[src/rtl/e155_pkg.sv]
`default_nettype none
// ============================================================================
// Module      : e155_pkg
// Description : Board-level constants shared by the E155 input/output logic.
//               Provides the system clock rate, the switch debounce interval,
//               and a helper that turns a millisecond interval into a clock
//               count.
// Revision    : 1.0 - initial release
// ============================================================================
package e155_pkg;

    localparam int CLK_HZ      = 48_000_000;
    localparam int DEBOUNCE_MS = 20;

    // Whole-millisecond interval to clocks. The rate is divided first so the
    // intermediate product stays inside 32 bits for long intervals.
    function automatic int ms_to_cycles(input int ms);
        return (CLK_HZ / 1000) * ms;
    endfunction

endpackage
`default_nettype wire

[src/rtl/debounce_bit.sv]
`default_nettype none
// ============================================================================
// Module      : debounce_bit
// Description : Single-bit switch conditioner: 2-flop synchronizer followed
//               by a fixed-interval debouncer with rise/fall pulses.
// Ports       : clk       - system clock, all logic on posedge
//               reset     - synchronous active-high reset
//               i_raw     - asynchronous raw switch level
//               o_stable  - debounced level (registered)
//               o_rise    - 1-cycle pulse after o_stable goes 0->1
//               o_fall    - 1-cycle pulse after o_stable goes 1->0
//               o_accept  - combinational: a new level is taken on this edge
// Revision    : 1.0 - initial release
// ============================================================================
module debounce_bit #(
    parameter int DEBOUNCE_CYCLES = 960000
) (
    input  logic clk,
    input  logic reset,
    input  logic i_raw,
    output logic o_stable,
    output logic o_rise,
    output logic o_fall,
    output logic o_accept
);

    localparam int                  c_CNT_W    = $clog2(DEBOUNCE_CYCLES + 1);
    localparam logic [c_CNT_W-1:0]  c_CNT_LAST = c_CNT_W'(DEBOUNCE_CYCLES - 1);

    logic               r_sync1;
    logic               r_sync2;
    logic [c_CNT_W-1:0] r_cnt;
    logic               r_stable;
    logic               r_rise;
    logic               r_fall;

    logic               w_mismatch;
    logic               w_accept;

    assign w_mismatch = r_sync2 ^ r_stable;
    // Acceptance happens on the edge that would otherwise take the count to
    // DEBOUNCE_CYCLES, so the counter never exceeds DEBOUNCE_CYCLES-1.
    assign w_accept   = w_mismatch && (r_cnt == c_CNT_LAST);

    always_ff @(posedge clk) begin
        if (reset) begin
            r_sync1  <= 1'b0;
            r_sync2  <= 1'b0;
            r_cnt    <= '0;
            r_stable <= 1'b0;
            r_rise   <= 1'b0;
            r_fall   <= 1'b0;
        end else begin
            r_sync1 <= i_raw;
            r_sync2 <= r_sync1;
            // Pulses are registered alongside the level update, so they are
            // visible in the same cycle as the new o_stable value.
            r_rise  <= w_accept &  r_sync2;
            r_fall  <= w_accept & ~r_sync2;
            if (!w_mismatch) begin
                // Any return to the held level restarts the interval.
                r_cnt <= '0;
            end else if (w_accept) begin
                r_stable <= r_sync2;
                r_cnt    <= '0;
            end else begin
                r_cnt <= r_cnt + 1'b1;
            end
        end
    end

    assign o_stable = r_stable;
    assign o_rise   = r_rise;
    assign o_fall   = r_fall;
    assign o_accept = w_accept;

endmodule
`default_nettype wire

[src/rtl/switch_debouncer.sv]
`default_nettype none
// ============================================================================
// Module      : switch_debouncer
// Description : Conditions WIDTH raw board switches/pushbuttons into clean
//               debounced levels with per-bit rise/fall pulses and a combined
//               change pulse.
// Ports       : clk        - system clock (48 MHz), all logic on posedge
//               reset      - synchronous active-high reset
//               s_raw      - asynchronous raw switch levels
//               s_stable   - debounced levels (registered)
//               s_rise     - per-bit 1-cycle pulse on 0->1 of s_stable
//               s_fall     - per-bit 1-cycle pulse on 1->0 of s_stable
//               any_change - OR of all rise/fall pulses, same cycle
// Revision    : 1.0 - initial release
// ============================================================================
module switch_debouncer
    import e155_pkg::*;
#(
    parameter int WIDTH           = 4,
    parameter int DEBOUNCE_CYCLES = ms_to_cycles(DEBOUNCE_MS)
) (
    input  logic             clk,
    input  logic             reset,
    input  logic [WIDTH-1:0] s_raw,
    output logic [WIDTH-1:0] s_stable,
    output logic [WIDTH-1:0] s_rise,
    output logic [WIDTH-1:0] s_fall,
    output logic             any_change
);

    logic [WIDTH-1:0] w_accept;
    logic             r_any_change;

    generate
        for (genvar i = 0; i < WIDTH; i++) begin : g_bit
            debounce_bit #(
                .DEBOUNCE_CYCLES (DEBOUNCE_CYCLES)
            ) u_debounce_bit (
                .clk      (clk),
                .reset    (reset),
                .i_raw    (s_raw[i]),
                .o_stable (s_stable[i]),
                .o_rise   (s_rise[i]),
                .o_fall   (s_fall[i]),
                .o_accept (w_accept[i])
            );
        end
    endgenerate

    // Built from the per-bit accept strobes rather than the registered
    // pulses so it lands in the same cycle as s_rise/s_fall.
    always_ff @(posedge clk) begin
        if (reset) begin
            r_any_change <= 1'b0;
        end else begin
            r_any_change <= |w_accept;
        end
    end

    assign any_change = r_any_change;

endmodule
`default_nettype wire

[config.mk]
export PLATFORM = asap7
export DESIGN_NAME = switch_debouncer
export DESIGN_NICKNAME = d
export VERILOG_FILES = /design/src/rtl/e155_pkg.sv /design/src/rtl/debounce_bit.sv /design/src/rtl/switch_debouncer.sv
export SDC_FILE = /design/constraint.sdc
export NUM_CORES = 1
export LEC_CHECK = 0
export ABC_AREA = 0
export BUFFER_PORTS_ARGS = -buffer_cell BUFx3_ASAP7_75t_R
export CAP_MARGIN = 20
export CORE_ASPECT_RATIO = 0.8
export CORE_MARGIN = 1
export CORE_UTILIZATION = 50
export CORNER = WC
export CTS_BUF_LIST = BUFx4_ASAP7_75t_R BUFx8_ASAP7_75t_R
export DETAILED_ROUTE_END_ITERATION = 10
export PLACE_DENSITY = 0.75
export REMOVE_ABC_BUFFERS = 1
export SYNTH_ARGS = -nofsm -noshare
export SYNTH_HDL_FRONTEND = slang
export SYNTH_SLANG_ARGS = --single-unit
[constraint.sdc]
# times in ps, capacitances in fF
create_clock -name clk -period 710 [get_ports clk]
set_input_delay 213 -clock clk [delete_from_list [all_inputs] [get_ports clk]]
set_output_delay 213 -clock clk [all_outputs]
set_load 1 [all_outputs]
[asap7_excerpts/config.mk]
# Excerpt of asap7/config.mk
# The design's config.mk overrides what is set with ?=.
export DONT_USE_CELLS          = *x1p*_ASAP7* *xp*_ASAP7*
export DONT_USE_CELLS          += SDF* ICG*
export MIN_ROUTING_LAYER       ?= M2
export MIN_CLK_ROUTING_LAYER   ?= M4
export MAX_ROUTING_LAYER       ?= M7
[asap7_excerpts/tech.lef]
# Excerpt of asap7/lef/asap7_tech_1x_201209.lef
LAYER M1
  TYPE ROUTING ;
  DIRECTION VERTICAL ;
  PITCH 0.036 ;
  WIDTH 0.018 ;
END M1
LAYER M2
  TYPE ROUTING ;
  DIRECTION HORIZONTAL ;
  WIDTH 0.018 ;
  PITCH 0.045 0.036 ;
END M2
LAYER M3
  TYPE ROUTING ;
  DIRECTION VERTICAL ;
  PITCH 0.036 ;
  WIDTH 0.018 ;
END M3
LAYER M4
  TYPE ROUTING ;
  DIRECTION HORIZONTAL ;
  PITCH 0.048 ;
  WIDTH 0.024 ;
END M4
LAYER M5
  TYPE ROUTING ;
  DIRECTION VERTICAL ;
  PITCH 0.048 ;
  WIDTH 0.024 ;
END M5
LAYER M6
  TYPE ROUTING ;
  DIRECTION HORIZONTAL ;
  PITCH 0.064 ;
  WIDTH 0.032 ;
END M6
LAYER M7
  TYPE ROUTING ;
  DIRECTION VERTICAL ;
  PITCH 0.064 ;
  WIDTH 0.032 ;
  TYPE ROUTING ;
  DIRECTION VERTICAL ;
END M7
# Excerpt of asap7/lef/asap7sc7p5t_28_R_1x_220121a.lef
SITE asap7sc7p5t
  CLASS CORE ;
  SIZE 0.054 BY 0.270 ;
END asap7sc7p5t
[asap7_excerpts/setRC.tcl]
# Excerpt of asap7/setRC.tcl
# kohm/um and fF/um, for estimates until the routed wires are extracted.
set_layer_rc -layer M2 -resistance 4.62311E-02 -capacitance 1.84542E-01
set_layer_rc -layer M3 -resistance 3.63251E-02 -capacitance 1.53955E-01
set_layer_rc -layer M4 -resistance 2.03083E-02 -capacitance 1.89434E-01
set_layer_rc -layer M5 -resistance 1.93005E-02 -capacitance 1.71593E-01
set_layer_rc -layer M6 -resistance 1.18619E-02 -capacitance 1.76146E-01
set_layer_rc -layer M7 -resistance 1.25311E-02 -capacitance 1.47030E-01
set_wire_rc -signal -resistance 3.23151E-02 -capacitance 1.73323E-01
set_wire_rc -clock -resistance 5.13971E-02 -capacitance 1.44549E-01
[asap7_excerpts/cells.lib]
/* An excerpt, not the whole library; the values are those that the flow read. Cells: for some kinds
   of gate, the type with the most instances after synthesis of run 1. It also covers part of the
   worst setup path after synthesis of run 1. Delay tables are given for some arcs of that path, cut
   to the rows and columns near its slews and loads. Where several tables fit an arc's edges, the
   slowest sets its delay; tables that set no delay on this path are left out. Further tables are
   examples, with their first few index points only. Units and nominal conditions, the same in each
   file, are given once. Everything else is left out. */
/* asap7/lib/NLDM/asap7sc7p5t_INVBUF_RVT_SS_nldm_220122.lib.gz */
library (asap7sc7p5t_INVBUF_RVT_SS_nldm_211120) {
  delay_model : table_lookup;
  capacitive_load_unit (1,ff);
  leakage_power_unit : "1pW";
  time_unit : "1ps";
  voltage_unit : "1V";
  nom_temperature : 100;
  nom_voltage : 0.63;
  operating_conditions (PVT_0P63V_100C) {
    process : 1;
    temperature : 100;
    voltage : 0.63;
  }
  lu_table_template (delay_template_7x7_x1) {
    variable_1 : input_net_transition;
    variable_2 : total_output_net_capacitance;
  }
  cell (BUFx3_ASAP7_75t_R) {
    area : 0.08748;
    pin (Y) {
      direction : output;
      function : "A";
      timing () {
        related_pin : "A";
        timing_sense : positive_unate;
        timing_type : combinational;
        cell_fall (delay_template_7x7_x1) {
          index_1 ("20, 40");
          index_2 ("2.88, 5.76");
          values ( \
            "33.4763, 39.1304", \
            "40.4033, 46.0787" \
          );
        }
      }
    }
    pin (A) {
      direction : input;
      capacitance : 0.587707;
    }
  }
}
/* asap7/lib/NLDM/asap7sc7p5t_OA_RVT_SS_nldm_211120.lib.gz */
library (asap7sc7p5t_OA_RVT_SS_nldm_211120) {
  lu_table_template (delay_template_7x7_x1) {
    variable_1 : input_net_transition;
    variable_2 : total_output_net_capacitance;
  }
  cell (OA211x2_ASAP7_75t_R) {
    area : 0.11664;
    pin (Y) {
      direction : output;
      function : "(A1 * B * C) + (A2 * B * C)";
      timing () {
        related_pin : "C";
        timing_sense : positive_unate;
        timing_type : combinational;
        when : "(A1 * A2 * B)";
        cell_fall (delay_template_7x7_x1) {
          index_1 ("5, 10, 20");
          index_2 ("1.44, 2.88");
          values ( \
            "55.3076, 61.622", \
            "56.8892, 63.1709", \
            "60.2558, 66.5479" \
          );
        }
      }
    }
    pin (A1) {
      direction : input;
      capacitance : 0.452518;
    }
    pin (A2) {
      direction : input;
      capacitance : 0.481403;
    }
    pin (B) {
      direction : input;
      capacitance : 0.364942;
    }
    pin (C) {
      direction : input;
      capacitance : 0.375156;
    }
  }
}
/* asap7/lib/NLDM/asap7sc7p5t_SEQ_RVT_SS_nldm_220123.lib */
library (asap7sc7p5t_SEQ_RVT_SS_nldm_220123) {
  lu_table_template (delay_template_7x7) {
    variable_1 : input_net_transition;
    variable_2 : total_output_net_capacitance;
  }
  power_lut_template (passive_power_template_7x1) {
    variable_1 : input_transition_time;
  }
  cell (DFFHQNx1_ASAP7_75t_R) {
    area : 0.2916;
    leakage_power () {
      value : 3148.24;
    }
    pin (QN) {
      direction : output;
      function : "IQN";
      timing () {
        related_pin : "CLK";
        timing_sense : non_unate;
        timing_type : rising_edge;
        cell_fall (delay_template_7x7) {
          index_1 ("5, 10, 20");
          index_2 ("1.44, 2.88, 5.76");
          values ( \
            "77.2515, 90.3294, 109.369", \
            "79.0601, 92.1511, 111.196", \
            "82.6789, 95.7604, 114.813" \
          );
        }
      }
    }
    pin (CLK) {
      direction : input;
      capacitance : 0.446638;
      internal_power () {
        when : "(!D * !QN)";
        fall_power (passive_power_template_7x1) {
          index_1 ("5, 10");
          values ( \
            "0.451302, 0.449199" \
          );
        }
      }
    }
    pin (D) {
      direction : input;
      capacitance : 0.524726;
    }
    ff (IQN,IQNN) {
      clocked_on : "CLK";
      next_state : "!D";
    }
  }
}
/* asap7/lib/NLDM/asap7sc7p5t_SIMPLE_RVT_SS_nldm_211120.lib.gz */
library (asap7sc7p5t_SIMPLE_RVT_SS_nldm_211120) {
  lu_table_template (delay_template_7x7_x1) {
    variable_1 : input_net_transition;
    variable_2 : total_output_net_capacitance;
  }
  power_lut_template (power_template_7x7_x1) {
    variable_1 : input_transition_time;
    variable_2 : total_output_net_capacitance;
  }
  cell (AND3x1_ASAP7_75t_R) {
    area : 0.08748;
    leakage_power () {
      value : 1507.8;
    }
    pin (Y) {
      direction : output;
      function : "(A * B * C)";
      internal_power () {
        related_pin : "C";
        rise_power (power_template_7x7_x1) {
          index_1 ("5, 10");
          index_2 ("0.72, 1.44, 2.88");
          values ( \
            "0.080771, 0.0837725, 0.0868587", \
            "0.0788434, 0.0817782, 0.0848613" \
          );
        }
      }
    }
    pin (A) {
      direction : input;
      capacitance : 0.548668;
    }
    pin (B) {
      direction : input;
      capacitance : 0.511133;
    }
    pin (C) {
      direction : input;
      capacitance : 0.510343;
    }
  }
  cell (NAND2x1_ASAP7_75t_R) {
    area : 0.08748;
    leakage_power () {
      value : 1019.9;
    }
    pin (Y) {
      direction : output;
      function : "(!A) + (!B)";
    }
    pin (A) {
      direction : input;
      capacitance : 0.924899;
    }
    pin (B) {
      direction : input;
      capacitance : 0.924444;
    }
  }
  cell (OR3x1_ASAP7_75t_R) {
    area : 0.08748;
    pin (Y) {
      direction : output;
      function : "(A) + (B) + (C)";
      timing () {
        related_pin : "A";
        timing_sense : positive_unate;
        timing_type : combinational;
        cell_fall (delay_template_7x7_x1) {
          index_1 ("10, 20, 40, 80");
          index_2 ("1.44, 2.88, 5.76");
          values ( \
            "46.5391, 55.5728, 71.062", \
            "48.7517, 57.772, 73.2835", \
            "54.2611, 63.2867, 78.7947", \
            "64.1409, 73.3708, 89.0467" \
          );
        }
      }
    }
    pin (A) {
      direction : input;
      capacitance : 0.549179;
    }
    pin (B) {
      direction : input;
      capacitance : 0.510903;
    }
    pin (C) {
      direction : input;
      capacitance : 0.511424;
    }
  }
}
### Yosys cells after proc, flatten, opt, wreduce, memory -nomap -nowiden

Cells that the tools add are included.

* $add $sub $neg: 4
* reduce and logical (&&, ||, !) cells: 13
* bitwise operators: 20
* eq/ne operators: 4

Operator list (number)
* $add A20 B1 Y20 const B: 4
* $eq A20 B20 Y1 const B: 4
* $reduce_or A3 Y1: 4
* $and A1 B1 Y1: 8
* $not A1 Y1: 8
* $reduce_and A2 Y1: 4
* $logic_and A1 B1 Y1: 4
* $reduce_or A4 Y1: 1
* $xor A1 B1 Y1: 4

* flip-flop bits (word level): 101
* output and inout bits: 13
* word-level logic and storage cells: 66
* bits of input ports: 6

### Depth between registers and ports, before layout

Gate-level depths: netlist of run 1.

* word-level depth: 3
* mapped depth: 8
* gate-level depth less buffers: 5

### By module

Synthesis of run 1 repeated with hierarchy kept, for this count alone.

* cell total of the unflattened synthesis: 437
* area, all modules: 62.155 um2

Modules (own cells, without submodules)
* debounce_bit: area each 15.382 um2, instances 4, cells an instance 108, seq. area each 7.290 um2
* switch_debouncer: area each 0.627 um2, instances 1, cells an instance 5, seq. area each 0.292 um2

### Worst setup path before layout of run 1

Ideal clock, no wire load.

* path kind: register -> register
* start: register g_bit[2].u_debounce_bit.r_cnt[0]
* end: register g_bit[2].u_debounce_bit.r_cnt[16]
* clock period less this slack: 481.7 ps
* arrival time: 473.7 ps
* path buffers: 3
* stages on the path, launching flop included: 9
* setup slack: 228.3 ps
* data required time: 702.1 ps
* setup time: 7.9 ps
* path through: DFFHQNx1 OR5x1 BUFx3 OR3x1 OR4x1 BUFx6f AND2x4 OA211x2 BUFx6f

* cells in the longest elaborated chain, start to end: 3
* elaborated cells between the ends (all ways): 4
* those cells by class: add/sub (1); eq/ne (1); reduce/logical (2)

RTL lines
* start: declaration: line debounce_bit.sv:32 `logic [c_CNT_W-1:0] r_cnt;`
* start signal: assignment: line debounce_bit.sv:67 `r_cnt <= r_cnt + 1'b1;`
* parallel branches: the longest is 3 deep, another holds $add A20 B1 Y20

Several ways; the timed one is not identified.
A chain may end at the register's enable or synchronous reset.

### Worst setup path after layout of run 1

Same ends and word-level chain as after synthesis.

### Use of the excerpt's cells after synthesis of run 1

Cells by type
* DFFHQNx1: number 101, area of all instances 29.452 um2
* AND3x1: number 67, area of all instances 5.861 um2
* NAND2x1: number 38, area of all instances 3.324 um2
* OR3x1: number 38, area of all instances 3.324 um2
* OA211x2: number 7, area of all instances 0.816 um2
* BUFx3: number 6, area of all instances 0.525 um2
* other types (16): number 204, area of all instances 19.712 um2
* total: number 461, area of all instances 63.015 um2

### Slew, load and delay along the worst setup path after synthesis of run 1

Ideal clock, no wire load.

* path kind: register -> register
* clock arrival at the launching flip-flop: 0.0 ps

Arc by arc
* DFFHQNx1: arc CLK->QN, edges rise->fall, slew at the input 0.0 ps, output load 3.44 fF, cell delay 92.2 ps
* OR5x1: arc A->Y, edges fall->fall, slew at the input 60.2 ps, output load 0.59 fF, cell delay 68.6 ps
* BUFx3: arc A->Y, edges fall->fall, slew at the input 25.0 ps, output load 4.36 fF, cell delay 38.1 ps
* OR3x1: arc A->Y, edges fall->fall, slew at the input 22.1 ps, output load 3.59 fF, cell delay 62.2 ps
* OR4x1: arc A->Y, edges fall->fall, slew at the input 46.5 ps, output load 1.12 fF, cell delay 62.4 ps
* BUFx6f: arc A->Y, edges fall->fall, slew at the input 26.8 ps, output load 6.24 fF, cell delay 35.0 ps
* AND2x4: arc B->Y, edges fall->fall, slew at the input 18.0 ps, output load 2.46 fF, cell delay 31.0 ps
* OA211x2: arc C->Y, edges fall->fall, slew at the input 14.9 ps, output load 1.12 fF, cell delay 57.1 ps
* BUFx6f: arc A->Y, edges fall->fall, slew at the input 22.9 ps, output load 0.52 fF, cell delay 27.0 ps

* arrival time: 473.7 ps
* data required time: 702.1 ps
* setup slack: 228.3 ps

==> impl_metrics.tcl, run 1 <==
set metrics [dict create \
    cts_buffers 9 \
    slowest_delay_ps 110 \
    start_util_pct 52.0 \
    hold_buffers 0 \
    layout_setup_ws_ps 189 \
    ff2ff_path_depth 5 \
    hold_viol_final 0 \
    setup_violations 0 \
    ioPinCount 19 \
    grt_pass1_vias 3365 \
    maxSlewViolCount 0 \
    synth_seq_cells 101 \
    cp.depth 5 \
    routedWlPerCell_um 1.57 \
    arrival_ps 616 \
    syn_to_final_growth_pct 4.37 \
    wl_m2_um 396 \
    path_delay_family "simple AND/OR/NAND/NOR gates" \
    synth_cells 461 \
    crit_path_start_kind "flop" \
    die_h_um 12.0 \
    clock-root-buffer "BUFx4" \
    grt_start_max_net_pins 19 \
    ant_nets 0 \
    yosysTopAreaCellShare_pct 46.7 \
    core_um2 121 \
    cts_setup_buffers 0 \
    drc 0 \
    finalCritPeriodShare_pct 73.4 \
    grt_pass1_wl_mm 1.45 \
    tritoncts "done" \
    antenna_cells 0 \
    clk_path_buf_depth 2 \
    num_rows 36 \
    crit_start "g_bit[2].u_debounce_bit.r_cnt[0]" \
    slowest_stage "DFFHQNx1" \
    endpoint_kind "flop" \
    wirelength_um 840 \
    dr.pass1.iters 3 \
    crit_type "reg2reg" \
    final_layout_size_suffix_gt1_share_pct 24.6 \
    syn_avg_cell_area_um2 0.137 \
    m4_length_um 50 \
    viasPerCell 6.75 \
    r2r-start "g_bit[2].u_debounce_bit.r_cnt[0]" \
    cts.htree.levels 3 \
    routabilityCongestion 0.526 \
    maxCapViolCount 0 \
    yosysSeqAreaShare_pct 46.7 \
    dp_hpwl_um 596 \
    die_x_um 14.6 \
    leakage_uw 0.833 \
    min_period_ps 521 \
    clock-sinks 101 \
    ys_types 22 \
    syn_area_um2 63.0 \
    critical_path_required_ps 804 \
    r2r-end "g_bit[2].u_debounce_bit.r_cnt[16]" \
    yosysTopAreaCell "DFFHQNx1" \
    first_iter_violations 79 \
    dieArea_um2 175 \
    synthTopCellsByArea "DFFHQNx1 47%, AND3x1 9.3%, XOR2x2 5.3%" \
    setup_tns_ps 0 \
    cts_resized 0 \
    worstSetupEndpoint "g_bit[2].u_debounce_bit.r_cnt[16]" \
    tightest_slew_ps 136 \
    m3_length_um 377 \
    pre_cts_slack_ps 196 \
    synth_warnings 1 \
    crit_buf_inv 0 \
    reg2reg_slack_ps 189 \
    p_per_area_nw_per_um2 3160 \
    grt_util_all_layers_pct 6.17 \
    fmax_mhz 1920 \
    path_max_fanout 14 \
    clk_pin_slew_worst_paths_ps 45 \
    skew_ps 7.90 \
    nets 464 \
    dr_total_vias 3613 \
    clock_latency_ps 98 \
    numPortBuffers 18 \
    outcome "finished clean" \
    gr-total-overflow 0 \
    slew_headroom_pct 57.5 \
    rsz0062_at_grt "no" \
    crit_chain "OR5x1, OR3x1, OR4x1, AND2x4, OA211x2" \
    peakVddDrop_mv 1.34 \
    holdCritPathClass "reg2reg" \
]
[cell usage after synthesis]
master and count:
OA31x2 1, AND3x1 67, OR2x2 18, OR5x1 10, AOI21x1 1, OA21x2 1, OR3x1 38, BUFx2 24
OR4x2 1, OR4x1 27, BUFx3 6, NAND2x1 38, NOR2x1 9, DFFHQNx1 101, XOR2x2 21, OAI21x1 20
AND2x4 3, AND2x2 20, XNOR2x2 8, INVx1 38, BUFx6f 2, OA211x2 7
[flip-flops by register name, summed over array words and instances (netlist names)]
name	count
g_bit.u_debounce_bit.r_cnt	80
g_bit.u_debounce_bit.o_fall	4
g_bit.u_debounce_bit.o_rise	4
g_bit.u_debounce_bit.o_stable	4
g_bit.u_debounce_bit.r_sync1	4
g_bit.u_debounce_bit.r_sync2	4
any_change	1
[report_power, final]
group	internal, µW	switching (µW)	leakage [µW]
registers	132	0.571	0.255
logic	1.54	1.91	0.550
clock network	23.4	47.5	0.0276
[stage by stage]
stage / utilization, % / std cells / area (µm²) / hold slack, ps / total power, µW
finish: 54.2 / 535 / 65.8 / 67.1 / 208
global route: 54.2 / 535 / 65.8 / 67.5 / 213
CTS: 54.2 / 535 / 65.8 / 67.1 / 209
detailed placement: 52.9 / 519 / 64.1 / 72.2 / 143
global placement: 52.9 / 519 / 64.1 / 72.1 / 143
floorplan: - / 429 / 60.4 / 70.2 / 141
[placed cells by master, fill, tap and decap left out]
master    instances
OR3x1            38
AND2x2           20
AND3x1           67
NAND2x1          38
AOI21x1           1
INVx4             1
DFFHQNx1        101
AND2x4            3
BUFx3            18
BUFx4             9
OA21x2            1
XOR2x2           21
OA211x2           7
INVx1            38
NOR2x1            9
OAI21x1          20
OR4x2             1
OR4x1            27
INVx6             4
XNOR2x2           8
OR5x1            10
OA31x2            1
INVx5             1
OR2x2            18
INVx3             1
[per-layer routing]
metal / up-vias / global-route usage (%) / share of wire (%)
M7: - / 0 / 0
M6: 0 / 0 / 0
M5: 0 / 1.78 / 1.9
M4: 21 / 2.45 / 6.0
M3: 117 / 11.0 / 45
M2: 1936 / 15.2 / 47
M1: 1539 / - / -
[logic make-up (layout without fill, tap and decap cells)]
family / count (synthesis) / in the layout / synth area share (%)
simple gates: 231 / 231 / 33.5
flops: 101 / 101 / 46.7
buf+inv: 70 / 72 / 6.71
compound gates: 30 / 30 / 5.69
xor+xnor: 29 / 29 / 7.38
[final cells by class]
class	count	area, µm²
multi-input combinational	290	29.3
tap	72	2.10
sequential	101	29.5
clock inverter	7	0.729
clock buffer	9	0.919
timing repair buffer	18	1.57
fill	596	55.5
inverter	38	1.66
[worst min-delay path by stage]
stage,cells after the start,endpoint,start,slack (ps)
after global placement,1,g_bit[3].u_debounce_bit.r_sync2,g_bit[3].u_debounce_bit.r_sync1,72
after CTS,1,g_bit[2].u_debounce_bit.r_sync2,g_bit[2].u_debounce_bit.r_sync1,67
after detailed placement,1,g_bit[3].u_debounce_bit.r_sync2,g_bit[3].u_debounce_bit.r_sync1,72
final,1,g_bit[2].u_debounce_bit.r_sync2,g_bit[2].u_debounce_bit.r_sync1,67
after floorplan,1,g_bit[0].u_debounce_bit.r_sync2,g_bit[0].u_debounce_bit.r_sync1,70
after global routing,1,g_bit[2].u_debounce_bit.r_sync2,g_bit[2].u_debounce_bit.r_sync1,68
Note: power is estimated with default switching activity, not from simulation.
==> run 2: changes to the inputs <==
--- a/config.mk
+++ b/config.mk
@@ -14,7 +14,7 @@
 export CORNER = WC
 export CTS_BUF_LIST = BUFx4_ASAP7_75t_R BUFx8_ASAP7_75t_R
 export DETAILED_ROUTE_END_ITERATION = 10
-export PLACE_DENSITY = 0.75
+export PLACE_DENSITY = 0.77
 export REMOVE_ABC_BUFFERS = 1
 export SYNTH_ARGS = -nofsm -noshare
 export SYNTH_HDL_FRONTEND = slang
==> constraint.sdc (replaced) <==
# times in ps, capacitances in fF
create_clock -name clk -period 430 [get_ports clk]
set_input_delay 129 -clock clk [delete_from_list [all_inputs] [get_ports clk]]
set_output_delay 129 -clock clk [all_outputs]
set_load 1 [all_outputs]
==> impl_metrics.tcl, run 2 (same netlist as run 1, synthesis figures left out) <==
set metrics [dict create \
    outcome "finished with violations" \
    failed_checks "negative setup slack" \
    clock-root-buffer "BUFx4" \
    die_h_um 12.0 \
    p_per_area_nw_per_um2 4690 \
    path_max_fanout 5 \
    holdCritPathClass "in2reg" \
    grt_pass1_vias 3761 \
    instances_no_fill 617 \
    slew_headroom_pct 58.5 \
    layout_setup_ws_ps -0.379 \
    r2r-end "g_bit[1].u_debounce_bit.o_stable" \
    hold_viol_final 0 \
    antenna_cells 0 \
    worstSetupEndpoint "g_bit[1].u_debounce_bit.o_stable" \
    dr.pass1.iters 2 \
    final_cell_mix "101 x DFFHQNx1, 71 x BUFx2, 67 x AND3x1, 38 x INVx1, 38 x NAND2x1" \
    crit_path_start_kind "flop" \
    clk_pin_slew_worst_paths_ps 43 \
    ant_nets 0 \
    crit_start "g_bit[1].u_debounce_bit.r_cnt[4]" \
    routedWlPerCell_um 1.56 \
    grt_pass1_wl_mm 1.61 \
    largest_register_ffs 80 \
    nets 546 \
    die_x_um 14.6 \
    ioPinCount 19 \
    maxCapViolCount 0 \
    maxSlewViolCount 0 \
    arrival_ps 507 \
    viasPerCell 6.49 \
    core_um2 121 \
    gr-total-overflow 0 \
    grt_util_all_layers_pct 6.80 \
    critical_path_required_ps 506 \
    clk_path_buf_depth 2 \
    skew_ps 7.23 \
    dp_hpwl_um 697 \
    r2r-start "g_bit[1].u_debounce_bit.r_cnt[4]" \
    num_rows 36 \
    endpoint_kind "flop" \
    setup_violations 2 \
    first_iter_violations 93 \
    rsz0062_at_grt "yes" \
    cts_buffers 9 \
    dieArea_um2 175 \
    cts.htree.levels 3 \
    ff2ff_path_depth 6 \
    leakage_uw 0.990 \
    largest-register "g_bit.u_debounce_bit.r_cnt" \
    whs_ps 54.1 \
    start_util_pct 52.0 \
    clock-sinks 101 \
    wirelength_um 962 \
    dp.cells 587 \
    finalCritPeriodShare_pct 100 \
    fillers 616 \
    crit_type "reg2reg" \
    mostFrequentLayoutCell "DFFHQNx1" \
    numPortBuffers 18 \
    tightest_slew_ps 133 \
    drc 0 \
    fmax_mhz 2320 \
    reg2reg_slack_ps -0.4 \
    tritoncts "done" \
    min_period_ps 430 \
    syn_to_final_growth_pct 14.9 \
    clock_latency_ps 97 \
    setup_tns_ps -0.624 \
    dr_total_vias 4002 \
    routabilityCongestion 0.534 \
    grt_start_max_net_pins 17 \
    final_layout_size_suffix_gt1_share_pct 36.3 \
    peakVddDrop_mv 1.59 \
]
[run 2: cell count changes in the layout (fill, tap and decap cells not counted), sizes merged]
cell  before  now
INV       45   44
AND2      23   25
BUF       27  108
[run 2: timing repair]
action,in CTS,in global routing
setup buffers,0,12
cloned,0,2
pin swaps,6,13
hold buffers,0,0
setup endpoints to repair,5,20
gates resized for setup,2,6
[run 2: how the worst min path moves through the flow]
stage	startpoint	to	slack (ps)	depth (start not counted)
finish	s_raw[2]	g_bit[2].u_debounce_bit.r_sync1	54	2
CTS	s_raw[2]	g_bit[2].u_debounce_bit.r_sync1	52	2
floorplan	g_bit[0].u_debounce_bit.r_sync1	g_bit[0].u_debounce_bit.r_sync2	70	1
global placement	g_bit[1].u_debounce_bit.r_sync1	g_bit[1].u_debounce_bit.r_sync2	72	1
global route	s_raw[2]	g_bit[2].u_debounce_bit.r_sync1	47	2
detailed placement	g_bit[3].u_debounce_bit.r_sync1	g_bit[3].u_debounce_bit.r_sync2	74	1
[run 2: layout make-up]
cell class / count / area [µm²] / share of cell area [%]
tap: 72 / 2.10 / 2.90
clock inverter: 6 / 0.452 / 0.624
multi-input combinational: 292 / 29.8 / 41.1
clock buffer: 10 / 1.09 / 1.51
timing repair buffer: 98 / 7.89 / 10.9
inverter: 38 / 1.66 / 2.30
sequential: 101 / 29.5 / 40.7
[run 2: per-stage QoR]
step,utilization [%],setup slack [ps],power (µW),instance area [µm²]
2_1_floorplan,-,-53.0,233,60.4
3_3_place_gp,57.2,6.63,236,69.3
3_5_place_dp,57.2,1.96,236,69.3
4_1_cts,58.5,-2.27,339,71.0
5_1_grt,59.7,-11.2,347,72.4
6_report,59.7,-0.379,340,72.4
[run 2: layer usage]
| metal | vias to the layer above | routed length [µm] | GRT usage [%] |
|---|---|---|---|
| M5 | 0 | 18 | 1.87 |
| M3 | 122 | 448 | 12.5 |
| M7 | - | 0 | 0 |
| M4 | 24 | 63 | 2.15 |
| M1 | 1705 | - | - |
| M2 | 2151 | 431 | 16.8 |
| M6 | 0 | 0 | 0 |
[run 2: where the power goes]
| part | switching, µW | total [µW] | leakage (µW) | internal, µW |
|---|---|---|---|---|
| registers | 0.583 | 219 | 0.255 | 218 |
| logic | 3.88 | 8.18 | 0.710 | 3.59 |
| clock network | 72.0 | 113 | 0.0249 | 40.5 |
| total | 76.5 | 340 | 0.990 | 262 |
[run 2: critical path, cell delays in order (launching register included)]
cell      delay (ps)
DFFHQNx1          88
OR5x1             86
OR3x1             58
OR4x2             89
BUFx6f            35
NAND2x1           13
OA211x2           42
==> run 3: changes to the inputs <==
--- a/config.mk
+++ b/config.mk
@@ -16,6 +16,7 @@
 export DETAILED_ROUTE_END_ITERATION = 10
 export PLACE_DENSITY = 0.77
 export REMOVE_ABC_BUFFERS = 1
+export SETUP_SLACK_MARGIN = 30.0
 export SYNTH_ARGS = -nofsm -noshare
 export SYNTH_HDL_FRONTEND = slang
 export SYNTH_SLANG_ARGS = --single-unit
==> impl_metrics.tcl, run 3 (same netlist as run 1, synthesis figures left out) <==
set metrics [dict create \
    outcome "finished clean" \
    tritoncts "done" \
    numPortBuffers 18 \
    start_util_pct 52.0 \
    gr-total-overflow 0 \
    maxCapViolCount 0 \
    p_switching_uw 76.3 \
    min_period_ps 429 \
    placed_area_um2 69.3 \
    routedWlPerCell_um 1.54 \
    instances_no_fill 634 \
    leakage_uw 1.07 \
    cts_buffers 9 \
    grt_pass1_vias 3847 \
    dr_total_vias 4172 \
    crit_type "reg2reg" \
    fin_area_um2 74.8 \
    hold_buffers 0 \
    routabilityCongestion 0.534 \
    clk_path_buf_depth 2 \
    pre_cts_slack_ps 1.96 \
    power_uw 340 \
    clkPwrFrac_pct 33.0 \
    critical_path_required_ps 506 \
    clk_pin_slew_worst_paths_ps 44 \
    fmax_mhz 2330 \
    mostFrequentLayoutCell "DFFHQNx1" \
    fillers 593 \
    die_h_um 12.0 \
    dr.pass1.iters 2 \
    cts.htree.levels 3 \
    grt_pass1_wl_mm 1.65 \
    holdCritPathClass "in2reg" \
    slew_headroom_pct 59.1 \
    num_rows 36 \
    path_max_fanout 5 \
    syn_to_final_growth_pct 18.8 \
    largest-register "g_bit.u_debounce_bit.r_cnt" \
    clock-sinks 101 \
    nets 563 \
    p_sw_share_pct 22.4 \
    clock_latency_ps 98 \
    wirelength_um 977 \
    first_iter_violations 122 \
    endpoint_kind "flop" \
    clock-root-buffer "BUFx4" \
    peakVddDrop_mv 1.58 \
    p_per_area_nw_per_um2 4540 \
    skew_ps 8.02 \
    finalCritPeriodShare_pct 99.7 \
    final_cell_mix "101 x DFFHQNx1, 69 x BUFx2, 67 x AND3x1, 37 x OR3x1, 37 x NAND2x1" \
    layout_setup_ws_ps 1.37 \
    hold_viol_final 0 \
    dp_hpwl_um 697 \
    setup_violations 0 \
    largest_register_ffs 80 \
    ioPinCount 19 \
    core_um2 121 \
    p_comb_share_pct 2.7 \
    ant_nets 0 \
    rsz0062_at_grt "yes" \
    dp.cells 587 \
    arrival_ps 505 \
    seq_power_share_pct 64.4 \
    grt_util_all_layers_pct 6.99 \
    intPower_uw 263 \
    tightest_slew_ps 131 \
    viasPerCell 6.58 \
    grt_start_max_net_pins 17 \
    drc 0 \
    crit_path_start_kind "flop" \
    maxSlewViolCount 0 \
    antenna_cells 0 \
    dieArea_um2 175 \
    final_layout_size_suffix_gt1_share_pct 39.5 \
    die_x_um 14.6 \
]
-- run 3: cell types whose count changed in the layout (fill, tap and decap cells not counted), sizes merged --
cell | before | now
BUF | 108 | 125
-- run 3: worst paths after layout --
kind,slack [ps],to,cells past startpoint,startpoint
hold / removal,53,g_bit[2].u_debounce_bit.r_sync1,2,s_raw[2]
hold reg to reg,69,g_bit[3].u_debounce_bit.r_sync2,1,g_bit[3].u_debounce_bit.r_sync1
setup reg to reg,1,any_change,7,g_bit[0].u_debounce_bit.r_cnt[4]
setup / recovery,1,any_change,7,g_bit[0].u_debounce_bit.r_cnt[4]
-- run 3: stage by stage --
step	setup TNS, ps	util [%]	hold slack (ps)
after floorplan	-691	-	70.2
after detailed placement	0	57.2	73.6
after global placement	0	57.2	72.5
after global routing	-52.6	61.7	45.5
after CTS	-1.98	60.5	51.7
final	0	61.7	52.7
-- run 3: routing by layer --
layer,wire (µm),vias to the layer above,global-route usage (%),part of all wire (%)
M7,0,-,0,0
M1,-,1739,-,-
M3,460,175,13.2,47
M6,0,0,0,0
M2,428,2231,16.9,44
M5,20,0,1.94,2.0
M4,67,27,2.15,6.9
-- run 3: area by class of cell --
cell class | instances | area, µm² | area share [%]
inverters | 38 | 1.75 | 2.34
flip-flops and latches | 101 | 29.5 | 39.4
repair buffers | 115 | 9.81 | 13.1
multi-input cells | 292 | 30.2 | 40.3
well taps | 72 | 2.10 | 2.81
clock inverters | 6 | 0.452 | 0.604
clock buffers | 10 | 1.09 | 1.46
-- run 3: critical path: stages (launching register included) --
cell and delay (ps):
DFFHQNx1 89, OR5x1 84, BUFx3 35, OR2x6 42
BUFx2 32, OR3x1 46, NOR2x1 30, OA31x2 49
-- run 3: power groups by stage --
stage,Combinational [µW],Clock [µW],Sequential (µW)
floorplan,4.30,0,229
global placement,7.42,0,228
detailed placement,7.49,0,228
CTS,8.80,113,219
global route,9.56,119,219
finish,9.10,112,219
-- run 3: what timing repair did --
item                                    4_1_cts  5_1_grt
setup buffers                                16       13
pin swaps                                    43       31
resized for setup                            31       15
cloned                                        1        1
endpoints found under the setup margin       51       75
hold endpoints to repair                      0        0
